===== src/rtl/wb_writer_if.sv =====
// wb_writer_if: bundles the ALU result, LSU handshake and register-file
// write port of wb_writer. The slave modport is the writer's view and the
// master modport is the view of whatever drives results into it.
// Defaults come from the `REG_ADDR_WIDTH / `REG_WIDTH macros when they are
// defined; otherwise they are 5 and 32.

`ifndef REG_ADDR_WIDTH
`define REG_ADDR_WIDTH 5
`endif
`ifndef REG_WIDTH
`define REG_WIDTH 32
`endif

interface wb_writer_if #(
  parameter int unsigned REG_ADDR_WIDTH = `REG_ADDR_WIDTH,
  parameter int unsigned REG_WIDTH      = `REG_WIDTH,
  parameter int unsigned FIFO_DEPTH     = 4
) ();

  localparam int unsigned CNT_WIDTH = $clog2(FIFO_DEPTH) + 1;

  // ALU result source (single cycle, highest normal priority)
  logic                      alu_valid;
  logic [REG_ADDR_WIDTH-1:0] alu_rd;
  logic [REG_WIDTH-1:0]      alu_data;
  logic                      alu_stall;

  // LSU result source (valid/ready handshake into the buffer)
  logic                      lsu_valid;
  logic                      lsu_ready;
  logic [REG_ADDR_WIDTH-1:0] lsu_rd;
  logic [REG_WIDTH-1:0]      lsu_data;

  // Register file write port
  logic                      wr_en;
  logic [REG_ADDR_WIDTH-1:0] addr_rd;
  logic [REG_WIDTH-1:0]      data_rd;

  // Buffer occupancy
  logic [CNT_WIDTH-1:0]      fifo_count;

  modport slave (
    input  alu_valid, alu_rd, alu_data,
    output alu_stall,
    input  lsu_valid, lsu_rd, lsu_data,
    output lsu_ready,
    output wr_en, addr_rd, data_rd,
    output fifo_count
  );

  modport master (
    output alu_valid, alu_rd, alu_data,
    input  alu_stall,
    output lsu_valid, lsu_rd, lsu_data,
    input  lsu_ready,
    input  wr_en, addr_rd, data_rd,
    input  fifo_count
  );

endinterface


===== src/rtl/wb_writer.sv =====
// wb_writer: register file writeback initiator.
// ALU results are written the cycle after they are offered and have priority.
// LSU results are buffered in a FIFO and written when the ALU leaves a gap.
// A starvation counter forces the FIFO head through (stalling the ALU for one
// cycle) once the head has been blocked STARVE_LIMIT consecutive cycles.
// Writes to register 0 are consumed but never issued.
// Optional feature macro: WB_BYPASS_EN -- when the FIFO is empty and no ALU
// write is selected, an accepted LSU result is written directly (latency 1).

`ifndef REG_ADDR_WIDTH
`define REG_ADDR_WIDTH 5
`endif
`ifndef REG_WIDTH
`define REG_WIDTH 32
`endif

module wb_writer #(
  parameter int unsigned REG_ADDR_WIDTH = `REG_ADDR_WIDTH,
  parameter int unsigned REG_WIDTH      = `REG_WIDTH,
  parameter int unsigned FIFO_DEPTH     = 4,
  parameter int unsigned STARVE_LIMIT   = 3
) (
  input logic         clk,
  input logic         reset,
  wb_writer_if.slave  bus
);

  localparam int unsigned PTR_W = $clog2(FIFO_DEPTH);
  localparam int unsigned CNT_W = PTR_W + 1;
  localparam int unsigned STV_W = $clog2(STARVE_LIMIT + 1);

  // Which source drives the register file write this cycle
  typedef enum logic [2:0] {
    SEL_NONE,
    SEL_FORCE,
    SEL_ALU,
    SEL_FIFO,
    SEL_BYPASS
  } sel_e;

  // FIFO storage and control
  logic [REG_ADDR_WIDTH-1:0] fifo_rd_q   [FIFO_DEPTH];
  logic [REG_WIDTH-1:0]      fifo_data_q [FIFO_DEPTH];
  logic [PTR_W-1:0]          wr_ptr_q;
  logic [PTR_W-1:0]          rd_ptr_q;
  logic [CNT_W-1:0]          count_q;
  logic [STV_W-1:0]          starve_q;

  // Registered write port
  logic                      wr_en_q;
  logic [REG_ADDR_WIDTH-1:0] addr_rd_q;
  logic [REG_WIDTH-1:0]      data_rd_q;

  // Combinational decisions
  sel_e                      sel;
  logic                      fifo_empty;
  logic                      lsu_ready;
  logic                      lsu_xfer;
  logic                      alu_write;
  logic                      force_pop;
  logic                      push;
  logic                      pop;
  logic [REG_ADDR_WIDTH-1:0] wr_rd_d;
  logic [REG_WIDTH-1:0]      wr_data_d;

  assign fifo_empty = (count_q == '0);
  assign lsu_ready  = (count_q < CNT_W'(FIFO_DEPTH));
  assign lsu_xfer   = bus.lsu_valid & lsu_ready;
  assign alu_write  = bus.alu_valid & (bus.alu_rd != '0);
  assign force_pop  = (starve_q == STV_W'(STARVE_LIMIT)) & ~fifo_empty;

  assign bus.lsu_ready  = lsu_ready;
  assign bus.alu_stall  = force_pop & bus.alu_valid;
  assign bus.wr_en      = wr_en_q;
  assign bus.addr_rd    = addr_rd_q;
  assign bus.data_rd    = data_rd_q;
  assign bus.fifo_count = count_q;

  // Priority write select: forced head, ALU, buffered head, then optional bypass
  always_comb begin
    sel = SEL_NONE;
    if (force_pop) begin
      sel = SEL_FORCE;
    end else if (alu_write) begin
      sel = SEL_ALU;
    end else if (!fifo_empty) begin
      sel = SEL_FIFO;
    end
`ifdef WB_BYPASS_EN
    else if (lsu_xfer && (bus.lsu_rd != '0)) begin
      sel = SEL_BYPASS;
    end
`endif
  end

  // Buffer push/pop and the write data mux for the selected source
  always_comb begin
    push      = lsu_xfer & (bus.lsu_rd != '0) & (sel != SEL_BYPASS);
    pop       = (sel == SEL_FORCE) | (sel == SEL_FIFO);
    wr_rd_d   = addr_rd_q;
    wr_data_d = data_rd_q;
    unique case (sel)
      SEL_ALU: begin
        wr_rd_d   = bus.alu_rd;
        wr_data_d = bus.alu_data;
      end
      SEL_FORCE, SEL_FIFO: begin
        wr_rd_d   = fifo_rd_q[rd_ptr_q];
        wr_data_d = fifo_data_q[rd_ptr_q];
      end
      SEL_BYPASS: begin
        wr_rd_d   = bus.lsu_rd;
        wr_data_d = bus.lsu_data;
      end
      default: begin
        wr_rd_d   = addr_rd_q;
        wr_data_d = data_rd_q;
      end
    endcase
  end

  // FIFO entry storage; contents need no reset since count gates their use
  always_ff @(posedge clk) begin
    if (push) begin
      fifo_rd_q[wr_ptr_q]   <= bus.lsu_rd;
      fifo_data_q[wr_ptr_q] <= bus.lsu_data;
    end
  end

  // FIFO pointers and occupancy; pointers wrap naturally at FIFO_DEPTH
  always_ff @(posedge clk) begin
    if (reset) begin
      wr_ptr_q <= '0;
      rd_ptr_q <= '0;
      count_q  <= '0;
    end else begin
      if (push) begin
        wr_ptr_q <= wr_ptr_q + PTR_W'(1);
      end
      if (pop) begin
        rd_ptr_q <= rd_ptr_q + PTR_W'(1);
      end
      unique case ({push, pop})
        2'b10:   count_q <= count_q + CNT_W'(1);
        2'b01:   count_q <= count_q - CNT_W'(1);
        default: count_q <= count_q;
      endcase
    end
  end

  // Starvation counter: counts cycles the head loses to the ALU, saturating
  always_ff @(posedge clk) begin
    if (reset) begin
      starve_q <= '0;
    end else if (pop || fifo_empty) begin
      starve_q <= '0;
    end else if ((sel == SEL_ALU) && (starve_q != STV_W'(STARVE_LIMIT))) begin
      starve_q <= starve_q + STV_W'(1);
    end
  end

  // Registered write port; address/data hold when nothing is selected
  always_ff @(posedge clk) begin
    if (reset) begin
      wr_en_q   <= 1'b0;
      addr_rd_q <= '0;
      data_rd_q <= '0;
    end else begin
      wr_en_q <= (sel != SEL_NONE);
      if (sel != SEL_NONE) begin
        addr_rd_q <= wr_rd_d;
        data_rd_q <= wr_data_d;
      end
    end
  end

endmodule


===== src/flat_wrapper.sv =====
// flat-port wrapper written by rule: the top's interface ports become plain ports
module wb_writer_flat 
#(
  parameter int unsigned REG_ADDR_WIDTH = `REG_ADDR_WIDTH,
  parameter int unsigned REG_WIDTH      = `REG_WIDTH,
  parameter int unsigned FIFO_DEPTH     = 4,
  parameter int unsigned STARVE_LIMIT   = 3
)
  (clk, reset, bus_alu_valid, bus_alu_rd, bus_alu_data, bus_alu_stall, bus_lsu_valid, bus_lsu_rd, bus_lsu_data, bus_lsu_ready, bus_wr_en, bus_addr_rd, bus_data_rd, bus_fifo_count);
  wb_writer_if #(.REG_ADDR_WIDTH(REG_ADDR_WIDTH), .REG_WIDTH(REG_WIDTH), .FIFO_DEPTH(FIFO_DEPTH)) bus_i ();
  input logic clk;
  input logic reset;
  input wire logic [$bits(bus_i.alu_valid)-1:0] bus_alu_valid;
  input wire logic [$bits(bus_i.alu_rd)-1:0] bus_alu_rd;
  input wire logic [$bits(bus_i.alu_data)-1:0] bus_alu_data;
  output wire logic [$bits(bus_i.alu_stall)-1:0] bus_alu_stall;
  input wire logic [$bits(bus_i.lsu_valid)-1:0] bus_lsu_valid;
  input wire logic [$bits(bus_i.lsu_rd)-1:0] bus_lsu_rd;
  input wire logic [$bits(bus_i.lsu_data)-1:0] bus_lsu_data;
  output wire logic [$bits(bus_i.lsu_ready)-1:0] bus_lsu_ready;
  output wire logic [$bits(bus_i.wr_en)-1:0] bus_wr_en;
  output wire logic [$bits(bus_i.addr_rd)-1:0] bus_addr_rd;
  output wire logic [$bits(bus_i.data_rd)-1:0] bus_data_rd;
  output wire logic [$bits(bus_i.fifo_count)-1:0] bus_fifo_count;
  assign bus_i.alu_valid = bus_alu_valid;
  assign bus_i.alu_rd = bus_alu_rd;
  assign bus_i.alu_data = bus_alu_data;
  assign bus_alu_stall = bus_i.alu_stall;
  assign bus_i.lsu_valid = bus_lsu_valid;
  assign bus_i.lsu_rd = bus_lsu_rd;
  assign bus_i.lsu_data = bus_lsu_data;
  assign bus_lsu_ready = bus_i.lsu_ready;
  assign bus_wr_en = bus_i.wr_en;
  assign bus_addr_rd = bus_i.addr_rd;
  assign bus_data_rd = bus_i.data_rd;
  assign bus_fifo_count = bus_i.fifo_count;
  wb_writer #(.REG_ADDR_WIDTH(REG_ADDR_WIDTH), .REG_WIDTH(REG_WIDTH), .FIFO_DEPTH(FIFO_DEPTH), .STARVE_LIMIT(STARVE_LIMIT)) u_core (.clk(clk), .reset(reset), .bus(bus_i));
endmodule

===== config.mk =====
export PLATFORM = ihp-sg13g2
export DESIGN_NAME = wb_writer_flat
export DESIGN_NICKNAME = d
export VERILOG_FILES = /design/src/rtl/wb_writer_if.sv /design/src/rtl/wb_writer.sv /design/src/flat_wrapper.sv
export SDC_FILE = /design/constraint.sdc
export NUM_CORES = 1
export LEC_CHECK = 0
export ABC_AREA = 1
export BUFFER_PORTS_ARGS = -buffer_cell sg13g2_buf_2
export CORE_MARGIN = 20
export CORE_UTILIZATION = 53
export CTS_BUF_LIST = sg13g2_buf_4 sg13g2_buf_8
export DETAILED_ROUTE_END_ITERATION = 10
export PLACE_DENSITY_LB_ADDON = 0.2
export SLEW_MARGIN = 25
export SYNTH_ARGS = -nofsm -noshare
export SYNTH_HDL_FRONTEND = slang
export SYNTH_SLANG_ARGS = --single-unit

===== constraint.sdc =====
create_clock -name clk -period 0.99 [get_ports clk]
set_input_delay 0.099 -clock clk [delete_from_list [all_inputs] [get_ports clk]]
set_output_delay 0.099 -clock clk [all_outputs]
set_load 0.02 [all_outputs]

Word-level counts from Yosys, hierarchy flattened
Memories as Yosys holds them, arrays and structs flattened. A register that Yosys moved wholly into a read port is not among the register bits.
Cells that the tools add are included.
{"block": "word_totals", "regBits": 47, "ram_bits": 148, "in_bits": 78, "wordCells": 55, "n_memories": 2}
{"name": "u_core.fifo_data_q", "depth": 4, "width": 32, "read_ports": 1, "rd_clocked_by_memory_dff": 1, "wr": 1, "line_no": "wb_writer.sv:43", "text": "logic [REG_WIDTH-1:0] fifo_data_q [FIFO_DEPTH];"}
{"name": "u_core.fifo_rd_q", "depth": 4, "width": 5, "read_ports": 1, "rd_clocked_by_memory_dff": 1, "wr": 1, "line_no": "wb_writer.sv:42", "text": "logic [REG_ADDR_WIDTH-1:0] fifo_rd_q [FIFO_DEPTH];"}
{"block": "classes", "n_addsub": 5, "n_lt_le_gt_ge": 1, "eq_ne": 9, "mux": 12, "bitwise_logic": 8, "n_reduce_logical": 11}
{"operator": "one-hot mux 32 bit (3 select lines)", "n": 1}
{"operator": "one-hot mux 5 bit (3 select lines)", "n": 1}
{"operator": "two-way mux 2 bit", "n": 5}
{"operator": "nonzero test 5 bit", "n": 2}
{"operator": "adder 2 x 1 -> 2 bit, second input constant", "n": 3}
{"operator": "bitwise AND 1 bit", "n": 6}
{"operator": "equality test 3 x 2 -> 1 bit, second input constant", "n": 2}
{"operator": "two-way mux 3 bit", "n": 2}
{"operator": "one-hot mux 3 bit (2 select lines)", "n": 1}
{"operator": "nonzero test 3 bit", "n": 2}
{"operator": "equality test 2 bit, second input constant", "n": 2}
{"operator": "OR reduction 2 bit", "n": 2}
{"operator": "adder 3 x 1 -> 3 bit, second input constant", "n": 1}
{"operator": "equality test 3 x 1 -> 1 bit, second input constant", "n": 1}
{"operator": "equality test 3 bit, second input constant", "n": 1}
{"operator": "logical NOT 3 bit", "n": 1}
{"operator": "< comparator 3 bit, second input constant", "n": 1}
{"operator": "!= test 3 bit, second input constant", "n": 1}
{"operator": "subtractor 3 x 1 -> 3 bit, second input constant", "n": 1}
{"operator": "equality test 2 x 1 -> 1 bit, second input constant", "n": 1}
{"operator": "two-way mux 1 bit", "n": 2}
{"operator": "!= test 2 bit, second input constant", "n": 1}
{"operator": "AND reduction 2 bit", "n": 1}
{"operator": "nonzero test 2 bit", "n": 1}
{"operator": "other kinds (4)", "n": 4}

Longest topological paths before layout
Gate-level depths: netlist of run 1.
{"block": "logic_depth", "depth_word": 8, "mapped_depth": 11, "mapped_depth_nobuf": 10}

Worst setup path after synthesis of run 1
Ideal clock, no wire load.
{"block": "synth_timing", "path_type": "flip-flop to flip-flop", "startpoint": "register u_core.count_q[0] (netlist: u_core.bus.fifo_count[0])", "endpoint": "register u_core.count_q[2] (netlist: u_core.bus.fifo_count[2])", "setup_time_ns": 0.124, "arrival_time_ns": 0.934, "required_time_ns": 0.866, "setup_slack_ns": -0.068, "stages_incl_launch_ff": 11, "path_buffers": 1, "cell_sequence": "dfrbpq_1 > nor2_2 > inv_2 > nor2_2 > inv_1 > nand2_2 > buf_8 > nand2_1 > nand2_1 > nand3_1 > a21oi_2"}
{"block": "synth_between", "elab_chain_len": 8}
{"element": "start, declared", "line_no": "wb_writer.sv:46", "text": "logic [CNT_W-1:0] count_q;"}
{"element": "start signal, assigned", "line_no": "wb_writer.sv:144", "text": "2'b10: count_q <= count_q + CNT_W'(1);"}
{"element": "start signal, assigned", "line_no": "wb_writer.sv:145", "text": "2'b01: count_q <= count_q - CNT_W'(1);"}
{"element": "start signal, assigned", "line_no": "wb_writer.sv:146", "text": "default: count_q <= count_q;"}
{"element": "logical NOT 3 bit", "line_no": "wb_writer.sv:66", "text": "assign fifo_empty = (count_q == '0);"}
{"element": "two-way mux 2 bit or NOT 1 bit (tied branches)", "line_no": "wb_writer.sv:86, wb_writer.sv:70"}
{"element": "two-way mux 3 bit or bitwise AND 1 bit (tied branches)", "line_no": "wb_writer.sv:84, wb_writer.sv:70"}
{"element": "two-way mux 3 bit", "line_no": "wb_writer.sv:82", "text": "if (force_pop) begin"}
{"element": "equality test 3 x 1 -> 1 bit (tied with other cells)", "line_no": "wb_writer.sv:99", "text": "pop = (sel == SEL_FORCE) | (sel == SEL_FIFO);"}
{"element": "OR 1 bit or bitwise AND 1 bit (tied branches)", "line_no": "wb_writer.sv:99, wb_writer.sv:98"}
{"element": "equality test 2 x 1 -> 1 bit or equality test 2 bit (tied branches)", "line_no": "wb_writer.sv:143", "text": "unique case ({push, pop})"}
{"element": "one-hot mux 3 bit (2 select lines) or nonzero test 2 bit (tied branches)"}
Parallel ways exist; a longest one is shown, timed or not.
A chain may end at the register's enable or synchronous reset.

Worst setup path in the final report of run 1
{"block": "layout_timing", "startpoint": "register u_core.count_q[2] (netlist: u_core.bus.fifo_count[2])", "endpoint": "memory u_core.fifo_data_q[1][2] (netlist name)"}
{"block": "layout_between", "elab_chain_len": 8}
{"element": "logical NOT 3 bit", "line_no": "wb_writer.sv:66"}
{"element": "two-way mux 2 bit or NOT 1 bit (tied branches)", "line_no": "wb_writer.sv:86, wb_writer.sv:70"}
{"element": "two-way mux 3 bit or bitwise AND 1 bit (tied branches)", "line_no": "wb_writer.sv:84, wb_writer.sv:70"}
{"element": "two-way mux 3 bit", "line_no": "wb_writer.sv:82"}
{"element": "!= test 3 bit", "line_no": "wb_writer.sv:98", "text": "push = lsu_xfer & (bus.lsu_rd != '0) & (sel != SEL_BYPASS);"}
{"element": "bitwise AND 1 bit (*)", "line_no": "wb_writer.sv:98"}
{"element": "two-way mux 1 bit (*)", "line_no": "wb_writer.sv:124", "text": "if (push) begin"}
{"element": "two-way mux 1 bit (implied by the code) (*)", "line_no": "wb_writer.sv:126", "text": "fifo_data_q[wr_ptr_q] <= bus.lsu_data;"}
{"element": "end, declared", "line_no": "wb_writer.sv:43"}
Every way passes the cells marked *; elsewhere a longest branch is shown, timed or not.

==> results of run 1 <==
-- layout make-up --
type,instances,area share
Clock buffer,49,0.0467
Clock inverter,6,0.00132
Inverter,76,0.0185
Multi-Input combinational cell,674,0.253
Sequential cell,197,0.391
Tie cell,197,0.0578
Timing Repair Buffer,342,0.232
-- Yosys cell counts (6+ instances only) --
cell | number | share of area
nand2_1 | 210 | 0.091
o21ai_1 | 198 | 0.11
dfrbpq_1 | 197 | 0.58
a21oi_1 | 132 | 0.072
inv_1 | 69 | 0.022
nor2_1 | 69 | 0.030
buf_2 | 28 | 0.015
a21o_1 | 24 | 0.018
buf_1 | 23 | 0.010
buf_4 | 16 | 0.014
a221oi_1 | 11 | 0.0096
nand3_1 | 8 | 0.0043
buf_8 | 6 | 0.0085
-- per-stage QoR --
stage	instance area [sq um]	hold slack [ps]	setup WS (ps)	instances	TNS (ps)
final	24700	17.4	-120	1541	-8740
after global routing	24700	0.0715	-196	1541	-22110
after CTS	22700	1.96	-99.2	1525	-5140
after detailed placement	20800	280	-301	1442	-27590
after global placement	20800	275	-189	1441	-20180
after floorplan	18100	216	-9.01	1217	-9.01
-- power by group --
part           internal [mW]  switching (mW)  total, mW
Sequential              15.2            1.34       16.6
Clock                   3.65            2.29       5.94
Combinational           3.80            3.89       7.68
-- cell usage in the layout, fill, tap and decap left out, types with 5 or more instances in the layout --
cell type	n
dfrbpq_1	192
nand3_1	8
a21oi_1	104
a221oi_1	11
nor2_2	46
dfrbpq_2	5
buf_8	114
buf_4	10
o21ai_1	198
tiehi	197
buf_16	44
inv_2	7
inv_1	72
nor2_1	28
buf_2	133
buf_1	67
a21oi_2	29
nand2_1	176
a21o_1	24
nand2_2	39
dlygate4sd3_1	23
-- worst min-delay path, stage by stage --
cell and delay (ps):
buf_2 60, nor2_1 60, o21ai_1 70
-- flip-flops by register name, indices dropped and copies added (netlist names), named ones only --
signal	cells
u_core.fifo_data_q	128
u_core.bus.data_rd	32
u_core.fifo_rd_q	20
u_core.bus.addr_rd	5
u_core.bus.fifo_count	3
u_core.rd_ptr_q	2
u_core.starve_q	2
u_core.wr_ptr_q	2
u_core.bus.wr_en	1
-- metal layers --
metal	track usage	vias up	wire [um]
Metal5	0	-	0
Metal3	0.149	248	15500
Metal4	0	0	1410
Metal2	0.251	3923	22400
Metal1	-	4405	-
-- logic make-up (layout without fill, tap and decap cells) --
| kind of cell | Yosys count | in the layout | synth area share |
|---|---|---|---|
| flip-flops | 197 | 197 | 0.578 |
| buffers and inverters | 149 | 473 | 0.0740 |
| multiplexers | 1 | 1 | 0.00120 |
| other | 1 | 197 | 0.000435 |
| AO/OA/AOI/OAI | 368 | 368 | 0.209 |
| AND/OR/NAND/NOR | 305 | 305 | 0.137 |
-- worst paths after layout --
path	start	endpoint	slack (ps)
worst min register to register	u_core.fifo_data_q[1][25]	u_core.fifo_data_q[1][25]	290
worst max-delay path	u_core.bus.fifo_count[2]	u_core.fifo_data_q[1][2]	-120
worst min-delay path	bus_alu_data[2]	u_core.bus.data_rd[2]	20
worst max register to register	u_core.bus.fifo_count[2]	u_core.fifo_data_q[1][2]	-120
-- repair_timing --
action	CTS	global route
pin swaps	15	29
hold buffers	19	4
gates resized for setup	51	204
setup buffers	11	15
setup endpoints to repair	188	191
gates cloned	0	0
endpoints found under the hold margin	19	4
==> impl_metrics.yaml, run 1 <==
final_layout:
  multi_input_area_sq_mm: 0.00625
  regArea_sq_mm: 0.00966
  final_util: 0.803
  fill_cells: 1141
  drive_gt1_frac: 0.282
  area_delta_synth_final_pct: 48.1
  diodes: 0
  final_nets: 1615
placed_design:
  place_congestion: 0.527
  dp_hpwl_mm: 26.2
  port_buffers: 120
floorplanning:
  die_h_um: 217
  dieArea_sq_mm: 0.0473
  io_pins: 121
  die_w_um: 217
  tapCellCount: 0
  start_util: 0.542
  core_region_area_sq_mm: 0.0308
  placementRows: 46
critical_path:
  crit_family: "buffers and inverters"
  cpMostUsedCell: "nand2_2"
  start_kind: "register"
  path_buf_inv: 5
  critical_path.slowest_cell: "dfrbpq_2"
  end_kind: "register"
  crit_type: "register to register"
  critPathRequiredTime_ps: 1160
  critical_path.max_fanout: 8
  r2r_cells: 10
  cp.depth: 10
  critPathMaxStageDelay_ps: 190
  crit_chain: "nor2b_2 > nand2_2 > inv_2 > nand2_2 > inv_2 > nand2_2 > buf_8 > buf_16 > buf_16 > o21ai_1"
  arrival_ps: 1270
sta:
  fin_crit_sh: 1.12
  layout_setup_ws_ps: -120
  slew_violations: 0
  clock-skew-final_ps: 6.87
  period_needed_ps: 1110
  relSlewSlack: 0.921
  hold_violations: 0
  fmax_mhz: 901
  drv_fanout: 1
  worst_slew_pin_slew_ps: 198
  setup_violations: 185
  rsz0062_at_grt: "yes"
status:
  status: "finished, violations left"
  violations: "fanout limit, setup timing"
grt:
  grt_pass1_vias: 8373
  track_usage: 0.0972
  grt_remaining_overflow: 0
  grt_pass1_wl_mm: 54.7
  grt_antenna_before_repair: 0
  grt_max_degree: 17
min_path:
  hold_depth: 3
  min_path_type: "input port to register"
yosys:
  synthesis.area_sq_mm: 0.0167
  synth_cell_type_count: 27
  synth_flop_cell: "dfrbpq_1"
  avgSynthCellArea_sq_um: 16.4
  yosys_register_bits: 197
  synth_seq_area_share: 0.578
  yosysWarnings: 1
  synth_cells: 1021
routing:
  antenna_left: 0
  vias_per_cell: 5.57
  num_vias: 8576
  first_iter_violations: 478
  wl_per_cell_um: 25.5
  drc: 0
  dr.pass1.iters: 5
  wirelength_mm: 39.3
clock_tree:
  cts.sinks: 197
  cts_tree: "built"
  clk_latency_ps: 310
  cts_buffers: 49
  path_clk_slew_ps: 30
  cts_buffer_depth: 3
  cts-htree-levels: 5
  cts_root_buf: "buf_8"
job:
  maxCapViolations: 0
power_and_ir_drop:
  p_leak_nw: 626
  powerDensity_mw_per_mm2: 1220
  p_total_mw: 30.2
  peakVddDrop_mv: 16.5
Power figures use the tool's default switching activity.
==> run 2, diff against run 1 <==
- CAP_MARGIN: default -> 40
- CTS_CLUSTER_SIZE: default -> 8
- SKIP_CTS_REPAIR_TIMING: default -> 1
==> run 2 against run 1 <==
Against the previous run:
- the run still ends with fanout limit, setup timing unresolved
- register-to-register slack is essentially flat
- global-route usage is 0.30 points lower
- core utilization shrank 3.7 points
- worst setup slack worse by 0.85 ps
- maximum frequency is essentially flat
- first-iteration DRC count down 19%
- non-clock buffer count down 14
- largest cell class unchanged
==> impl_metrics.yaml, run 2 (same netlist as run 1, synthesis figures left out) <==
power_and_ir_drop:
  peakVddDrop_mv: 33.8
  p_total_mw: 29.3
  p_leak_nw: 654
  powerDensity_mw_per_mm2: 1240
critical_path:
  start_kind: "register"
  arrival_ps: 1270
  critPathRequiredTime_ps: 1150
  crit_type: "register to register"
  end_kind: "register"
  critical_path.max_fanout: 7
  reg2reg_from: "u_core.bus.fifo_count[2]"
  r2r_cells: 11
  r2r-end: "u_core.fifo_data_q[1][31]"
  r2r_slack_ps: -120
sta:
  fin_crit_sh: 1.12
  fmax_mhz: 900
  worst_slew_pin_slew_ps: 233
  hold_violations: 0
  slew_violations: 0
  hold_slack_ps: 5.59
  period_needed_ps: 1110
  setup_violations: 186
  clock-skew-final_ps: 6.57
  layout_setup_ws_ps: -121
  relSlewSlack: 0.907
  drv_fanout: 1
  rsz0062_at_grt: "yes"
routing:
  top_layer: "Metal5"
  wirelength_mm: 36.0
  dr.pass1.iters: 5
  first_iter_violations: 386
  drc: 0
  num_vias: 8275
  wl_per_cell_um: 23.6
  wl_metal3_mm: 14.8
  antenna_left: 0
  vias_per_cell: 5.42
  wl_metal2_mm: 20.2
  wl_metal4_mm: 1.02
placed_design:
  place_congestion: 0.527
  port_buffers: 120
  dp_hpwl_mm: 26.2
  dp_cells: 1442
  dp_slack_ps: -301
floorplanning:
  die_w_um: 217
  die_h_um: 217
  start_util: 0.542
  tapCellCount: 0
  io_pins: 121
  placementRows: 46
  dieArea_sq_mm: 0.0473
  core_region_area_sq_mm: 0.0308
min_path:
  min_path_type: "input port to register"
  hold_depth: 3
  holdPathEnd: "u_core.bus.data_rd[22]"
  worstHoldStart: "bus_alu_data[22]"
clock_tree:
  path_clk_slew_ps: 30
  clk_latency_ps: 310
  cts_buffer_depth: 3
  cts.sinks: 197
  cts-htree-levels: 5
  cts_root_buf: "buf_8"
  cts_buffers: 49
  cts_tree: "built"
grt:
  grt_max_degree: 17
  grt_remaining_overflow: 0
  track_usage: 0.0941
  grt_pass1_wl_mm: 53.0
  grt_pass1_vias: 8198
  grt_antenna_before_repair: 0
final_layout:
  stdcell_count: 1527
  final_nets: 1601
  most-common-layout-cells: "198 x o21ai_1, 197 x tiehi, 193 x dfrbpq_1"
  final_common_cell: "o21ai_1"
  area_delta_synth_final_pct: 41.2
  largest_register_ffs: 128
  drive_gt1_frac: 0.232
  diodes: 0
  largest_register: "u_core.fifo_data_q"
job:
  maxCapViolations: 0
status:
  violations: "fanout limit, setup timing"
  status: "finished, violations left"
==> run 2: area by class of cell <==
| cell class | instances | area [sq um] |
|---|---|---|
| clock inverter | 6 | 32.7 |
| inverter | 76 | 450 |
| tie | 197 | 1430 |
| multi-input combinational | 674 | 5930 |
| timing repair buffer | 328 | 4920 |
| sequential | 197 | 9660 |
| fill | 1291 | 7220 |
| clock buffer | 49 | 1160 |
==> run 2: how the worst max path moves through the flow <==
stage | start | to | slack (ps)
final | u_core.bus.fifo_count[2] | u_core.fifo_data_q[1][31] | -120
after global routing | u_core.bus.fifo_count[0] | u_core.bus.data_rd[6] | -230
after CTS | u_core.bus.fifo_count[2] | u_core.fifo_data_q[1][5] | -210
after detailed placement | bus_alu_rd[0] | u_core.bus.data_rd[9] | -300
after global placement | bus_alu_rd[0] | u_core.bus.data_rd[14] | -190
after floorplan | u_core.bus.fifo_count[0] | u_core.bus.fifo_count[2] | -9
==> run 2: metal layers <==
metal   vias to the layer above  track usage
Metal4                        6            0
Metal2                     3720        0.240
Metal5                        -            0
Metal3                      178        0.147
Metal1                     4371            -
==> run 2: per-stage QoR <==
stage	util	instance area, sq um	setup TNS [ps]
after floorplan	-	18100	-9.01
after global placement	0.674	20800	-20180
after detailed placement	0.675	20800	-27590
after CTS	0.713	22000	-15960
after global routing	0.765	23600	-25900
final	0.765	23600	-10970
==> run 2: worst max-delay path, stage by stage, from the launching register on <==
cell and delay, ps:
dfrbpq_2 180, buf_2 70, nor2b_2 50, nand2_2 70, inv_2 40, nand2_2 70, inv_2 40, nand2_2 70
buf_2 100, buf_8 90, buf_8 80, o21ai_1 100
==> run 2: power by group <==
| group | internal, mW | switching, mW | total, mW |
|---|---|---|---|
| clock | 3.64 | 2.25 | 5.90 |
| combinational | 3.33 | 3.61 | 6.94 |
| sequential | 15.2 | 1.18 | 16.4 |
==> run 3, diff against run 2 <==
- CAP_MARGIN: 40 -> 15
- PLACE_DENSITY: default -> 0.79
- PLACE_DENSITY_LB_ADDON: 0.2 -> default
==> run 3 against run 2 <==
Against the previous run:
- the run still ends with fanout limit, setup timing unresolved
- core utilization rose by 5.1 points
- cell area is 6.7% higher
- hold slack improved by 3.9 ps
- flip-flop and latch count unchanged
- total power is 6.4% higher
- largest cell class unchanged
- critical endpoint is now u_core.bus.data_rd[19]
- critical path type unchanged
==> impl_metrics.yaml, run 3 (same netlist as run 1, synthesis figures left out) <==
status:
  status: "finished, violations left"
  violations: "fanout limit, setup timing"
critical_path:
  crit_type: "register to register"
  crit_path_start: "u_core.bus.fifo_count[1]"
  end_kind: "register"
  crit_chain: "nor2_2 > inv_2 > nor2_2 > inv_2 > nand2_2 > buf_8 > inv_16 > buf_16 > buf_16 > o21ai_1 > nand2_1 > o21ai_1"
  reg2reg_from: "u_core.bus.fifo_count[1]"
  arrival_ps: 1410
  critPathRequiredTime_ps: 1150
  critical_path.slowest_cell: "dfrbpq_2"
  start_kind: "register"
  critPathMaxStageDelay_ps: 190
  critical_path.max_fanout: 7
power_and_ir_drop:
  clock_power_share: 0.193
  combPwrFrac: 0.271
  powerDensity_mw_per_mm2: 1240
  pwr-share-seq: 0.536
  peakVddDrop_mv: 24.6
  p_sw_frac: 0.258
  p_sw_mw: 8.04
  p_leak_nw: 643
  p_int_mw: 23.1
sta:
  relSlewSlack: 0.914
  hold_violations: 0
  period_needed_ps: 1250
  layout_setup_ws_ps: -260
  rsz0062_at_grt: "yes"
  worst_slew_pin_slew_ps: 215
  clock-skew-final_ps: 9.41
  setup_violations: 191
  fin_crit_sh: 1.26
  fmax_mhz: 800
  drv_fanout: 1
  slew_violations: 0
grt:
  grt_pass1_vias: 8195
  track_usage: 0.0955
  grt_antenna_before_repair: 0
  grt_remaining_overflow: 0
  grt_pass1_wl_mm: 53.6
  grt_max_degree: 17
placed_design:
  port_buffers: 120
  dp_hpwl_mm: 26.7
  place_congestion: 0.534
  dp_slack_ps: -259
  dp_cells: 1432
clock_tree:
  cts_root_buf: "buf_8"
  cts-htree-levels: 5
  cts_buffer_depth: 3
  cts_buffers: 49
  clk_latency_ps: 320
  cts.sinks: 197
  path_clk_slew_ps: 30
  cts_tree: "built"
min_path:
  worstHoldStart: "bus_alu_data[16]"
  min_path_type: "input port to register"
floorplanning:
  tapCellCount: 0
  core_region_area_sq_mm: 0.0308
  placementRows: 46
  die_h_um: 217
  die_w_um: 217
  dieArea_sq_mm: 0.0473
  io_pins: 121
  start_util: 0.542
final_layout:
  drive_gt1_frac: 0.308
  stdcell_count: 1549
  final_nets: 1622
  most-common-layout-cells: "198 x o21ai_1, 197 x tiehi, 193 x dfrbpq_1"
  final_common_cell: "o21ai_1"
  largest_register_ffs: 128
  largest_register: "u_core.fifo_data_q"
  area_delta_synth_final_pct: 50.6
  diodes: 0
routing:
  drc: 0
  antenna_left: 0
  num_vias: 9249
  dr.pass1.iters: 4
  wirelength_mm: 43.7
  first_iter_violations: 714
  wl_per_cell_um: 28.2
  vias_per_cell: 5.97
job:
  maxCapViolations: 0
run 3: changes by cell type in the layout (fill, tap and decap cells not counted), moves of 23 or more:
cell,change
nand2_1,-41
nor2_1,-36
a21oi_1,-34
nor2_2,+36
nand2_2,+41
buf_16,+23
a21oi_2,+34
run 3: final timing paths:
kind / to / slack [ps] / cells after the start
setup reg to reg: u_core.bus.data_rd[19] / -260 / 12
setup / recovery: u_core.bus.data_rd[19] / -260 / 12
hold reg to reg: u_core.fifo_data_q[1][13] / 280 / 2
hold / removal: u_core.bus.data_rd[16] / 9 / 3
run 3: metal layers:
layer | routed length, um | share of wire | track usage | vias up
Metal3 | 16800 | 0.39 | 0.147 | 518
Metal1 | - | - | - | 4416
Metal5 | 143 | 0.0033 | 0 | -
Metal2 | 23300 | 0.53 | 0.246 | 4303
Metal4 | 3400 | 0.078 | 0.000464 | 12
run 3: cell type report:
type,count,area (sq um)
multi-input cells,674,6390
clock buffers,49,1160
repair buffers,349,6010
tie cells,197,1430
clock inverters,7,38.1
inverters,76,466
fillers,961,5650
flip-flops and latches,197,9660
run 3: power by group through the flow:
stage / Sequential (mW) / Combinational (mW) / Clock, mW
6_report: 16.7 / 8.44 / 6.01
5_1_grt: 16.9 / 9.08 / 6.31
4_1_cts: 16.4 / 6.30 / 5.90
3_5_place_dp: 16.4 / 6.26 / 0
3_3_place_gp: 16.3 / 5.98 / 0
2_1_floorplan: 16.3 / 3.38 / 0
run 3: per-stage QoR:
stage	power, mW	util	instance area [sq um]	hold WS, ps	TNS [ps]
4_1_cts	28.6	0.714	22000	-21.6	-20070
5_1_grt	32.3	0.817	25100	-8.59	-26030
6_report	31.1	0.817	25100	9.46	-16330
3_3_place_gp	22.3	0.675	20800	276	-15110
3_5_place_dp	22.7	0.675	20800	280	-18430
2_1_floorplan	19.7	-	18100	216	-9.01
run 3: worst max-delay path: cells and delay by family (launching register included):
kind	cells	cell delay (ps)
compound gates	2	210
simple gates	4	320
buf+inv	6	380
flops	1	190
